==> config.mk <==
export PLATFORM = ihp-sg13g2
export DESIGN_NAME = serial_comparator
export DESIGN_NICKNAME = d
export VERILOG_FILES = /design/src/rtl/serial_comparator.sv
export SDC_FILE = /design/constraint.sdc
export NUM_CORES = 1
export LEC_CHECK = 0
export BUFFER_PORTS_ARGS = -buffer_cell sg13g2_buf_4
export CAP_MARGIN = 5
export CELL_PAD_IN_SITES_DETAIL_PLACEMENT = 0
export CELL_PAD_IN_SITES_GLOBAL_PLACEMENT = 2
export CORE_ASPECT_RATIO = 1.75
export CORE_MARGIN = 30
export CORE_UTILIZATION = 38
export CTS_CLUSTER_SIZE = 6
export DETAILED_ROUTE_END_ITERATION = 10
export PLACE_DENSITY = 0.85
export REMOVE_ABC_BUFFERS = 1
export SLEW_MARGIN = 20
export SYNTH_ARGS = -nofsm -noshare
export SYNTH_HDL_FRONTEND = slang
export SYNTH_SLANG_ARGS = --single-unit
==> constraint.sdc <==
create_clock -name clk -period 1 [get_ports clk]
set_input_delay 0.25 -clock clk [delete_from_list [all_inputs] [get_ports clk]]
set_output_delay 0.25 -clock clk [all_outputs]
set_load 0.02 [all_outputs]
==> src/rtl/serial_comparator.sv <==
// Bit-serial unsigned magnitude comparator: loads two operands on start and
// examines one bit pair per clock, MSB first, reporting g/e/l with a done pulse.
module serial_comparator #(
    parameter int WIDTH      = 8,
    parameter bit EARLY_EXIT = 1'b1
) (
    input  logic                       clk,
    input  logic                       rst_n,
    input  logic                       start,
    input  logic [WIDTH-1:0]           a,
    input  logic [WIDTH-1:0]           b,
    output logic                       busy,
    output logic                       done,
    output logic                       g,
    output logic                       e,
    output logic                       l,
    output logic [$clog2(WIDTH+1)-1:0] cycles
);

    localparam int CW = $clog2(WIDTH + 1);
    localparam int IW = (WIDTH > 1) ? $clog2(WIDTH) : 1;

    typedef enum logic [1:0] {
        IDLE,
        RUN,
        DONE
    } state_t;

    state_t          state;
    state_t          state_next;
    logic [WIDTH-1:0] sh_a;
    logic [WIDTH-1:0] sh_b;
    logic [IW-1:0]    idx;
    logic             found;
    logic             found_gt;

    logic bit_gt;
    logic bit_lt;
    logic any_mismatch;
    logic result_gt;
    logic finish;

    // The current bit pair always sits at the MSB of the shift registers.
    assign bit_gt       = sh_a[WIDTH-1] & ~sh_b[WIDTH-1];
    assign bit_lt       = ~sh_a[WIDTH-1] & sh_b[WIDTH-1];
    assign any_mismatch = found | bit_gt | bit_lt;
    assign result_gt    = found ? found_gt : bit_gt;
    assign finish       = (EARLY_EXIT && (bit_gt || bit_lt)) || (idx == '0);

    always_ff @(posedge clk or negedge rst_n) begin
        if (!rst_n) begin
            state <= IDLE;
        end else begin
            state <= state_next;
        end
    end

    always_comb begin
        state_next = state;
        busy       = (state != IDLE);
        done       = (state == DONE);
        case (state)
            IDLE:    if (start) state_next = RUN;
            RUN:     if (finish) state_next = DONE;
            DONE:    state_next = IDLE;
            default: state_next = IDLE;
        endcase
    end

    // Datapath; the sticky flag keeps the first mismatch when scanning every bit.
    always_ff @(posedge clk or negedge rst_n) begin
        if (!rst_n) begin
            sh_a     <= '0;
            sh_b     <= '0;
            idx      <= '0;
            found    <= 1'b0;
            found_gt <= 1'b0;
            g        <= 1'b0;
            e        <= 1'b0;
            l        <= 1'b0;
            cycles   <= '0;
        end else begin
            case (state)
                IDLE: begin
                    if (start) begin
                        sh_a     <= a;
                        sh_b     <= b;
                        idx      <= IW'(WIDTH - 1);
                        found    <= 1'b0;
                        found_gt <= 1'b0;
                        g        <= 1'b0;
                        e        <= 1'b0;
                        l        <= 1'b0;
                        cycles   <= '0;
                    end
                end
                RUN: begin
                    sh_a <= sh_a << 1;
                    sh_b <= sh_b << 1;
                    if (cycles != CW'(WIDTH)) begin
                        cycles <= cycles + CW'(1);
                    end
                    if (idx != '0) begin
                        idx <= idx - IW'(1);
                    end
                    if (!found && (bit_gt || bit_lt)) begin
                        found    <= 1'b1;
                        found_gt <= bit_gt;
                    end
                    if (finish) begin
                        g <= any_mismatch & result_gt;
                        l <= any_mismatch & ~result_gt;
                        e <= ~any_mismatch;
                    end
                end
                default: ;
            endcase
        end
    end

endmodule

Word-level counts from Yosys, hierarchy flattened:

Cells that the tools add are included.
Widths: inputs -> output; s select.

* eq/ne operators: 8
* order comparisons: 0
* shift operators: 0
* multiply operators: 0
* mux-type cells: 25
* bitwise operators: 10
* $add $sub $neg: 2
* reduce and logical (&&, ||, !) cells: 15
* divide/modulo/power cells: 0

Operators by type and width (number)
* $pmux 8 s2: 2
* $mux 8: 2
* $reduce_and 3->1: 4
* $ne 2x2->1 const B: 5
* $pmux 1 s2: 5
* $mux 4: 2
* $pmux 4 s2: 1
* $mux 1: 7
* $mux 3: 2
* $pmux 3 s2: 1
* $add 4x1->4 const B: 1
* $and 1x1->1: 4
* $mux 2: 2
* $ne 4x4->1 const B: 1
* $not 1->1: 4
* $pmux 2 s2: 1
* $reduce_and 2->1: 2
* $reduce_bool 2->1: 2
* $logic_not 3->1: 1
* $reduce_bool 3->1: 1
* $sub 3x1->3 const B: 1
* $eq 2x1->1 const B: 1
* $eq 2x2->1 const B: 1
* $logic_not 2->1: 1
* other kinds (4): 6

* output and inout port bits: 9
* input bits: 19
* memory bits (writable): 0
* logic and storage cells: 70
* memories: 0
* ROM bits: 0
* latch bits: 0
* flip-flop bits (word level): 30

Logic depth before layout (Yosys ltp):

Gate-level depths: netlist of run 1.

* word-level depth: 7
* gate-level depth with buffers: 6
* mapped depth without buffers: 4

Worst setup path before layout of run 1:

No wires, ideal clock.

* path kind: input to register
* start point: input start
* end point: register sh_a[2]
* setup slack: 0.181 ns
* stages on the path: 4
* path buffers: 2
* arrival time: 0.698 ns
* setup time: 0.122 ns
* data required time: 0.878 ns
* cell sequence: o21ai_1 buf_4 buf_8 mux2_1

* cells in the longest elaborated chain, start to end: 2

RTL lines
* start: declaration: RTL line 9 `input logic start,`
* $ne 2x2->1 (no line)
* $reduce_and 2->1 (no line)
* end signal: assignment: RTL line 98 `sh_a <= sh_a << 1;`
* end: declaration: RTL line 31 `logic [WIDTH-1:0] sh_a;`

Every way passes these cells.
A chain may end at the register's enable or synchronous reset.

Final worst setup path of run 1:

* start point: register state[0]
* end point: output busy

* cells in the longest elaborated chain, start to end: 1

RTL lines
* start: declaration: RTL line 29 `state_t state;`
* start signal: assignment: RTL line 54 `state <= state_next;`
* $reduce_bool 2->1: RTL line 60 `busy = (state != IDLE);`
* end: declaration: RTL line 12 `output logic busy,`

Every way passes these cells.

==> reports/qor.yml, run 1 <==
clkTransAtPathRegs_ps: 40
antenna_found_initial: 0
fin_ws_ps: 71.2
grt_pass1_wl_um: 7720
cp.arrival_ps: 680
dr.pass1.iters: 5
p_seq_share_pct: 55.2
reg2reg_depth: 5
hpwl_um: 3950
endpoint_kind: "output pin"
powerDensity_mw_per_mm2: 1450
min_path_type: "input port to flip-flop"
final_nets: 200
taps: 0
grt_max_degree: 9
clockBufferDepth: 2
setup_viol: 0
area_growth_pct: 21.8
finalHoldViolations: 0
io_buffers: 27
drt_iter0_drc: 56
grt_pass1_vias: 1153
p_leak_nw: 246
crit_fanout: 5
clkPwrFrac_pct: 12.8
timing.final.crit_share_pct: 92.9
synth_top_area_share_pct: 54.9
clock_sinks: 30
htree_levels: 3
busiest_layer: "Metal2"
start_kind: "flip-flop"
timing.rr.end: "l"
drv_cap: 0
dp_slack_ps: 10.7
synth_common_cells: "dfrbpq_1 (30), mux2_1 (21), o21ai_1 (14)"
ys.warnings.count: 1
dr_total_vias: 1109
regToRegStartpoint: "state[0]"
numCtsBuffers: 9
vias_per_cell: 6.13
switchingPower_mw: 1.21
rsz0062_at_grt: "no"
synth_area_leaders: "dfrbpq_1 (55%), mux2_1 (14%), o21ai_1 (4.7%), a21oi_1 (3.1%), a22oi_1 (2.0%)"
worst_pin_slew_ps: 222
netlist_area_mm2: 0.00268
drcViolationCount: 0
fp-row-count: 29
die_area_mm2: 0.0211
yosysMostFrequentCell: "dfrbpq_1"
cts_tree: "built"
postCtsHoldBufs: 0
use_metal2_pct: 9.81
sw_frac_of_total_pct: 25.7
yosysTopAreaCell: "dfrbpq_1"
avgRoutedWirePerCell_um: 27.2
period_minus_slack_ps: 929
start_util_pct: 38.8
drtAntennaViolNets: 0
ys_seq_area_share_pct: 54.9
final-max-slew-violation-count: 0
synth_ff_type: "dfrbpq_1"
synth_cells: 133
drt_wl_total_um: 4920
max_clock_freq_mhz: 1080
finalWeightedCongestion: 0.518
grt_usage_pct: 3.47
skew_ps: 2.76
clk_latency_ps: 210
die_w_um: 123
drive_gt1_share_pct: 29.3
status: "completed"
coreArea_mm2: 0.00689
critPathRequiredTime_ps: 750
final.fill_count: 411
dieHeight_um: 171
fin_hold_ws_ps: 217
antennaDiodeCount: 0
p_int_mw: 3.50
drv_fanout: 0
metal3_usage_pct: 4.77
root_buffer: "buf_4"
ff2ff_setup_slack_ps: 80
peakVddDrop_v: 0.00976
avgSynthCellArea_um2: 20.1
critPathKind: "flip-flop to output pin"
cp-startpoint: "state[0]"
combPwrFrac_pct: 31.9
ios: 28
grt_overflow: 0
slew_headroom_pct: 91.2
grtUsagemetal4_pct: 0
ys_types: 28
critPathCapture: "busy"
synth_seq_cells: 30
## layout by cell type (no fill, tap or decap)
cell type  netlist  routed
dfrbpq_2         0       1
nor2b_2          1       1
nor4_1           2       2
nand3b_1         1       1
mux2_2           2       2
nor2_2           1       2
nand2b_2         1       1
and3_2           1       1
a221oi_1         1       1
o21ai_1         14      14
xor2_1           3       3
or2_1            1       1
a21oi_2          1       1
buf_1            0       7
nor2b_1          1       1
nand2_1          7       7
nand2b_1         1       1
mux2_1          21      21
xnor2_1          1       1
nor3_1           2       2
inv_1            8      10
or3_1            1       1
a21oi_1          9       9
and2_1           4       4
buf_2            0       6
nand3_1          3       3
a22oi_1          5       5
dfrbpq_1        30      29
buf_4            3      38
nor2_1           6       5
## timing repair
action / 4_1_cts / 5_1_grt
gates resized for setup: 1 / 3
gates cloned: 0 / 0
pin swaps: 0 / 0
setup buffers: 0 / 1
endpoints found under the setup margin: 1 / 8
## metal layers
metal | vias to the layer above | wire, um
Metal1 | 589 | -
Metal2 | 513 | 3010
Metal3 | 7 | 1890
Metal4 | 0 | 23
Metal5 | - | 0
## cell type report
cell class              instances  area [um^2]  area share [%]
repair buffers                 42          526            16.1
flip-flops and latches         30         1470            45.2
clock inverters                 2         10.9           0.334
clock buffers                   9          131            4.01
multi-input cells              90         1080            33.0
inverters                       8         43.5            1.34
## registers in the layout, indices dropped and copies added (netlist names)
name and flops:
cycles 4, e 1, found 1, found_gt 1, g 1, idx 3
l 1, sh_a 8, sh_b 8, state 2
## kinds of logic after synthesis
logic type,synth area share [%]
buffers and inverters,5.02
AOI/OAI and AO/OA,10.9
and+or+nand+nor,11.3
DFF,54.9
xor gates and xnor gates,2.17
muxes,15.7
## stage by stage
| step | cells | instance area [um^2] | TNS [ps] | utilization (%) | power [mW] |
|---|---|---|---|---|---|
| 2_1_floorplan | 128 | 2590 | -9780 | - | 3.58 |
| 3_3_place_gp | 169 | 3100 | 0 | 44.9 | 4.06 |
| 3_5_place_dp | 169 | 3100 | 0 | 44.9 | 4.11 |
| 4_1_cts | 180 | 3240 | 0 | 47.0 | 4.73 |
| 5_1_grt | 181 | 3260 | 0 | 47.3 | 4.99 |
| 6_report | 181 | 3260 | 0 | 47.3 | 4.71 |
## power by group through the flow
stage | Combinational (mW) | Clock (mW) | Sequential [mW]
global placement | 1.46 | 0 | 2.60
detailed placement | 1.49 | 0 | 2.62
floorplan | 1.01 | 0 | 2.58
global route | 1.66 | 0.684 | 2.65
finish | 1.51 | 0.604 | 2.60
CTS | 1.50 | 0.624 | 2.61
## worst min path at each step
stage | start | to | slack (ps) | cells past startpoint
after global placement | sh_a[1] | sh_a[1] | 280 | 2
after detailed placement | sh_b[1] | sh_b[1] | 280 | 2
final | a[0] | sh_a[0] | 220 | 3
after global routing | a[0] | sh_a[0] | 200 | 3
after floorplan | sh_a[1] | sh_a[1] | 260 | 2
after CTS | a[0] | sh_a[0] | 210 | 3
## worst max-delay path, cell delays in order, from the launching register on
cell and delay (ps):
dfrbpq_1 220, nor2_2 100, inv_1 50, buf_4 90
No activity file was read; power rests on OpenSTA's default activity.
==> run 2: changes to the inputs <==
--- a/config.mk
+++ b/config.mk
@@ -9,13 +9,11 @@
 export CAP_MARGIN = 5
 export CELL_PAD_IN_SITES_DETAIL_PLACEMENT = 0
 export CELL_PAD_IN_SITES_GLOBAL_PLACEMENT = 2
-export CORE_ASPECT_RATIO = 1.75
 export CORE_MARGIN = 30
-export CORE_UTILIZATION = 38
+export CORE_UTILIZATION = 41
 export CTS_CLUSTER_SIZE = 6
 export DETAILED_ROUTE_END_ITERATION = 10
-export PLACE_DENSITY = 0.85
-export REMOVE_ABC_BUFFERS = 1
+export PLACE_DENSITY = 0.9
 export SLEW_MARGIN = 20
 export SYNTH_ARGS = -nofsm -noshare
 export SYNTH_HDL_FRONTEND = slang
==> constraint.sdc (replaced) <==
create_clock -name clk -period 1.1 [get_ports clk]
set_input_delay 0.275 -clock clk [delete_from_list [all_inputs] [get_ports clk]]
set_output_delay 0.275 -clock clk [all_outputs]
set_load 0.02 [all_outputs]
==> reports/qor.yml, run 2 (same netlist as run 1, synthesis figures left out) <==
clkTransAtPathRegs_ps: 40
use_metal2_pct: 9.03
io_buffers: 27
timing.rr.end: "idx[1]"
numCtsBuffers: 9
final-max-slew-violation-count: 0
drt_wl_total_um: 4800
setup_viol: 0
ff2ff_setup_slack_ps: 160
fin_ws_ps: 122
slew_headroom_pct: 91.2
clk_latency_ps: 220
taps: 0
top_regs: "sh_a x8, sh_b x8, cycles x4"
totalPowerFinal_mw: 4.31
finish.utilization_pct: 51.3
avgRoutedWirePerCell_um: 26.8
grtUsagemetal4_pct: 0
grt_overflow: 0
drive_gt1_share_pct: 27.9
metal3WireLength_um: 2050
cp-startpoint: "state[1]"
grt_pass1_vias: 1208
reg2reg_depth: 4
period_minus_slack_ps: 978
final.fill_count: 375
dr.pass1.iters: 4
min_path_type: "input port to flip-flop"
skew_ps: 4.58
drv_cap: 0
cts_tree: "built"
cp.arrival_ps: 700
critPathKind: "flip-flop to output pin"
peakVddDrop_v: 0.00642
ff_latch_area_mm2: 0.00147
dr_wl_metal4_um: 23
busiest_layer: "Metal2"
regToRegStartpoint: "state[0]"
hpwl_um: 3730
dp_slack_ps: 91.0
start_kind: "flip-flop"
fp-row-count: 21
worst_pin_slew_ps: 222
finalWeightedCongestion: 0.503
drtAntennaViolNets: 0
fin_hold_ws_ps: 232
coreArea_mm2: 0.00636
drcViolationCount: 0
status: "completed"
clock_sinks: 30
finalHoldViolations: 0
critPathRequiredTime_ps: 820
clockBufferDepth: 2
layout_commonest_cell: "buf_4"
die_area_mm2: 0.0198
metal3_usage_pct: 5.66
dr_total_vias: 1066
drt_iter0_drc: 41
crit_fanout: 4
grt_max_degree: 9
rsz0062_at_grt: "no"
max_clock_freq_mhz: 1020
drt-metal2-wl_um: 2730
start_util_pct: 42.1
vias_per_cell: 5.96
ios: 28
antenna_found_initial: 0
final_nets: 198
layout_common_cells: "buf_4 (37), dfrbpq_1 (30), mux2_1 (21), o21ai_1 (14), inv_1 (10)"
p_leak_nw: 212
tns_ps: 0
multi_input_area_mm2: 0.00108
grt_pass1_wl_um: 7670
critPathCapture: "done"
powerDensity_mw_per_mm2: 1320
grt_usage_pct: 3.58
dieHeight_um: 141
die_w_um: 141
cts_setup_buffers: 0
area_growth_pct: 21.9
syn-num-nets: 152
root_buffer: "buf_4"
htree_levels: 3
antennaDiodeCount: 0
endpoint_kind: "output pin"
drv_fanout: 0
timing.final.crit_share_pct: 88.9
==> run 2: timing repair <==
| item | 4_1_cts | 5_1_grt |
|---|---|---|
| endpoints found under the setup margin | 0 | 1 |
| gates resized for setup | 0 | 1 |
| hold buffers | 0 | 0 |
==> run 2: cell type report <==
class / count / share of cell area, %
Clock buffer: 9 / 4.00
Timing Repair Buffer: 40 / 16.3
Multi-Input combinational cell: 90 / 33.0
Sequential cell: 30 / 45.0
Clock inverter: 2 / 0.334
Inverter: 8 / 1.33
==> run 2: worst max-delay path, stage by stage (launching register included) <==
cell,delay (ps)
dfrbpq_1,220
inv_1,60
nor2_1,80
buf_4,120
==> run 2: how the worst min path moves through the flow <==
stage                   end  cells after the start  startpoint
global placement    sh_b[1]                      2     sh_b[1]
global route        sh_b[0]                      3        b[0]
detailed placement  sh_b[1]                      2     sh_b[1]
finish              sh_b[0]                      3        b[0]
CTS                 sh_a[0]                      3        a[0]
floorplan           sh_a[1]                      2     sh_a[1]
==> run 2: metrics by stage <==
step | area, um^2 | instances
floorplan | 2680 | 133
global placement | 3120 | 168
detailed placement | 3120 | 168
CTS | 3260 | 179
global route | 3260 | 179
finish | 3260 | 179
==> run 2: metal layers <==
metal / up-vias / part of all wire (%)
Metal1: 582 / -
Metal2: 478 / 57
Metal3: 6 / 43
Metal4: 0 / 0.48
Metal5: - / 0
==> run 2: where the power goes <==
part | internal, mW | total (mW) | switching [mW]
Combinational | 0.775 | 1.38 | 0.609
Clock | 0.304 | 0.568 | 0.264
Sequential | 2.12 | 2.36 | 0.235
Total | 3.20 | 4.31 | 1.11
==> run 3: changes to the inputs <==
--- a/config.mk
+++ b/config.mk
@@ -9,11 +9,12 @@
 export CAP_MARGIN = 5
 export CELL_PAD_IN_SITES_DETAIL_PLACEMENT = 0
 export CELL_PAD_IN_SITES_GLOBAL_PLACEMENT = 2
+export CORE_ASPECT_RATIO = 1.75
 export CORE_MARGIN = 30
-export CORE_UTILIZATION = 41
+export CORE_UTILIZATION = 25
 export CTS_CLUSTER_SIZE = 6
 export DETAILED_ROUTE_END_ITERATION = 10
-export PLACE_DENSITY = 0.9
+export PLACE_DENSITY = 0.61
 export SLEW_MARGIN = 20
 export SYNTH_ARGS = -nofsm -noshare
 export SYNTH_HDL_FRONTEND = slang
==> reports/qor.yml, run 3 (same netlist as run 1, synthesis figures left out) <==
status: "completed"
root_buffer: "buf_4"
drv_fanout: 0
coreArea_mm2: 0.0106
final_nets: 202
slew_headroom_pct: 90.7
p_leak_nw: 475
drcViolationCount: 0
die_w_um: 138
critPathMaxStageDelay_ps: 210
grt_pass1_vias: 1156
totalPowerFinal_mw: 4.27
place_area_mm2: 0.00311
slowest_stage: "dfrbpq_1"
cp.arrival_ps: 720
postCtsHoldBufs: 0
dr.pass1.iters: 4
dieHeight_um: 197
cts_tree: "built"
finish.utilization_pct: 30.8
critPathRequiredTime_ps: 820
cts_setup_buffers: 0
numCtsBuffers: 9
final-max-slew-violation-count: 0
crit_fanout: 5
grt_overflow: 0
finalWeightedCongestion: 0.482
min_path_type: "input port to flip-flop"
vias_per_cell: 5.94
endpoint_kind: "output pin"
start_util_pct: 25.3
worst_pin_slew_ps: 233
syn-num-nets: 152
tns_ps: 0
area_growth_pct: 21.6
finalHoldViolations: 0
final_area_mm2: 0.00326
metal3WireLength_um: 1940
period_minus_slack_ps: 999
grt_max_degree: 9
crit_buf_inv: 2
dr_total_vias: 1087
grt_pass1_wl_um: 7920
antennaDiodeCount: 0
io_buffers: 27
crit_chain: "nor2_1, inv_1, buf_4"
antenna_found_initial: 0
drive_gt1_share_pct: 25.7
avgRoutedWirePerCell_um: 28.0
layout_common_cells: "buf_4 (37), dfrbpq_1 (30), mux2_1 (21), o21ai_1 (14), buf_1 (13)"
drt-metal2-wl_um: 3130
clockBufferDepth: 2
drt_iter0_drc: 31
drtAntennaViolNets: 0
powerDensity_mw_per_mm2: 1310
max_clock_freq_mhz: 1000
htree_levels: 3
ios: 28
timing.final.crit_share_pct: 90.8
taps: 0
dr_wl_metal4_um: 55
top_regs: "sh_a x8, sh_b x8, cycles x4"
grt_usage_pct: 2.82
final.fill_count: 711
skew_ps: 5.09
layout_commonest_cell: "buf_4"
start_kind: "flip-flop"
fp-row-count: 36
rsz0062_at_grt: "no"
critPathKind: "flip-flop to output pin"
peakVddDrop_v: 0.0123
hpwl_um: 4100
critPathTopFamily: "flip-flops"
setup_viol: 0
clk_latency_ps: 220
clock_sinks: 30
drt_wl_total_um: 5120
die_area_mm2: 0.0272
clkTransAtPathRegs_ps: 40
post_cts_resize_count: 0
drv_cap: 0
[run 3: metrics by stage]
stage	hold WS, ps	worst slack, ps	std cells
6_report	239	101	183
5_1_grt	230	24.7	183
4_1_cts	227	80.8	183
3_5_place_dp	280	66.2	172
3_3_place_gp	272	90.4	172
2_1_floorplan	262	256	133
[run 3: power breakdown]
part	total (mW)	switching, mW	internal [mW]
clock network	0.568	0.263	0.304
logic	1.35	0.622	0.731
registers	2.35	0.231	2.12
total	4.27	1.12	3.16
[run 3: path summary, 6_finish.rpt]
| kind | slack, ps | to | cells past startpoint | startpoint |
|---|---|---|---|---|
| setup / recovery | 100 | busy | 3 | state[0] |
| max in group asynchronous | 540 | cycles[3] | 3 | rst_n |
| hold / removal | 240 | sh_a[0] | 3 | a[0] |
| hold reg to reg | 290 | sh_a[1] | 2 | sh_a[1] |
| setup reg to reg | 130 | sh_a[3] | 4 | state[1] |
| min in group asynchronous | 260 | state[0] | 1 | rst_n |
[run 3: metal layers]
layer / global-route usage [%] / part of all wire [%]
Metal3: 3.78 / 38
Metal2: 8.03 / 61
Metal4: 0 / 1.1
Metal5: 0 / 0
[run 3: area by class of cell]
type | instances | area (um^2) | area share (%)
inverter | 8 | 43.5 | 1.34
clock buffer | 9 | 131 | 4.01
timing repair buffer | 44 | 528 | 16.2
sequential | 30 | 1470 | 45.2
multi-input combinational | 90 | 1070 | 32.9
clock inverter | 2 | 10.9 | 0.334
[run 3: worst min-delay path: cells and delay by family]
kind            cells  cell delay, ps
compound gates      1              60
buf+inv             2              90
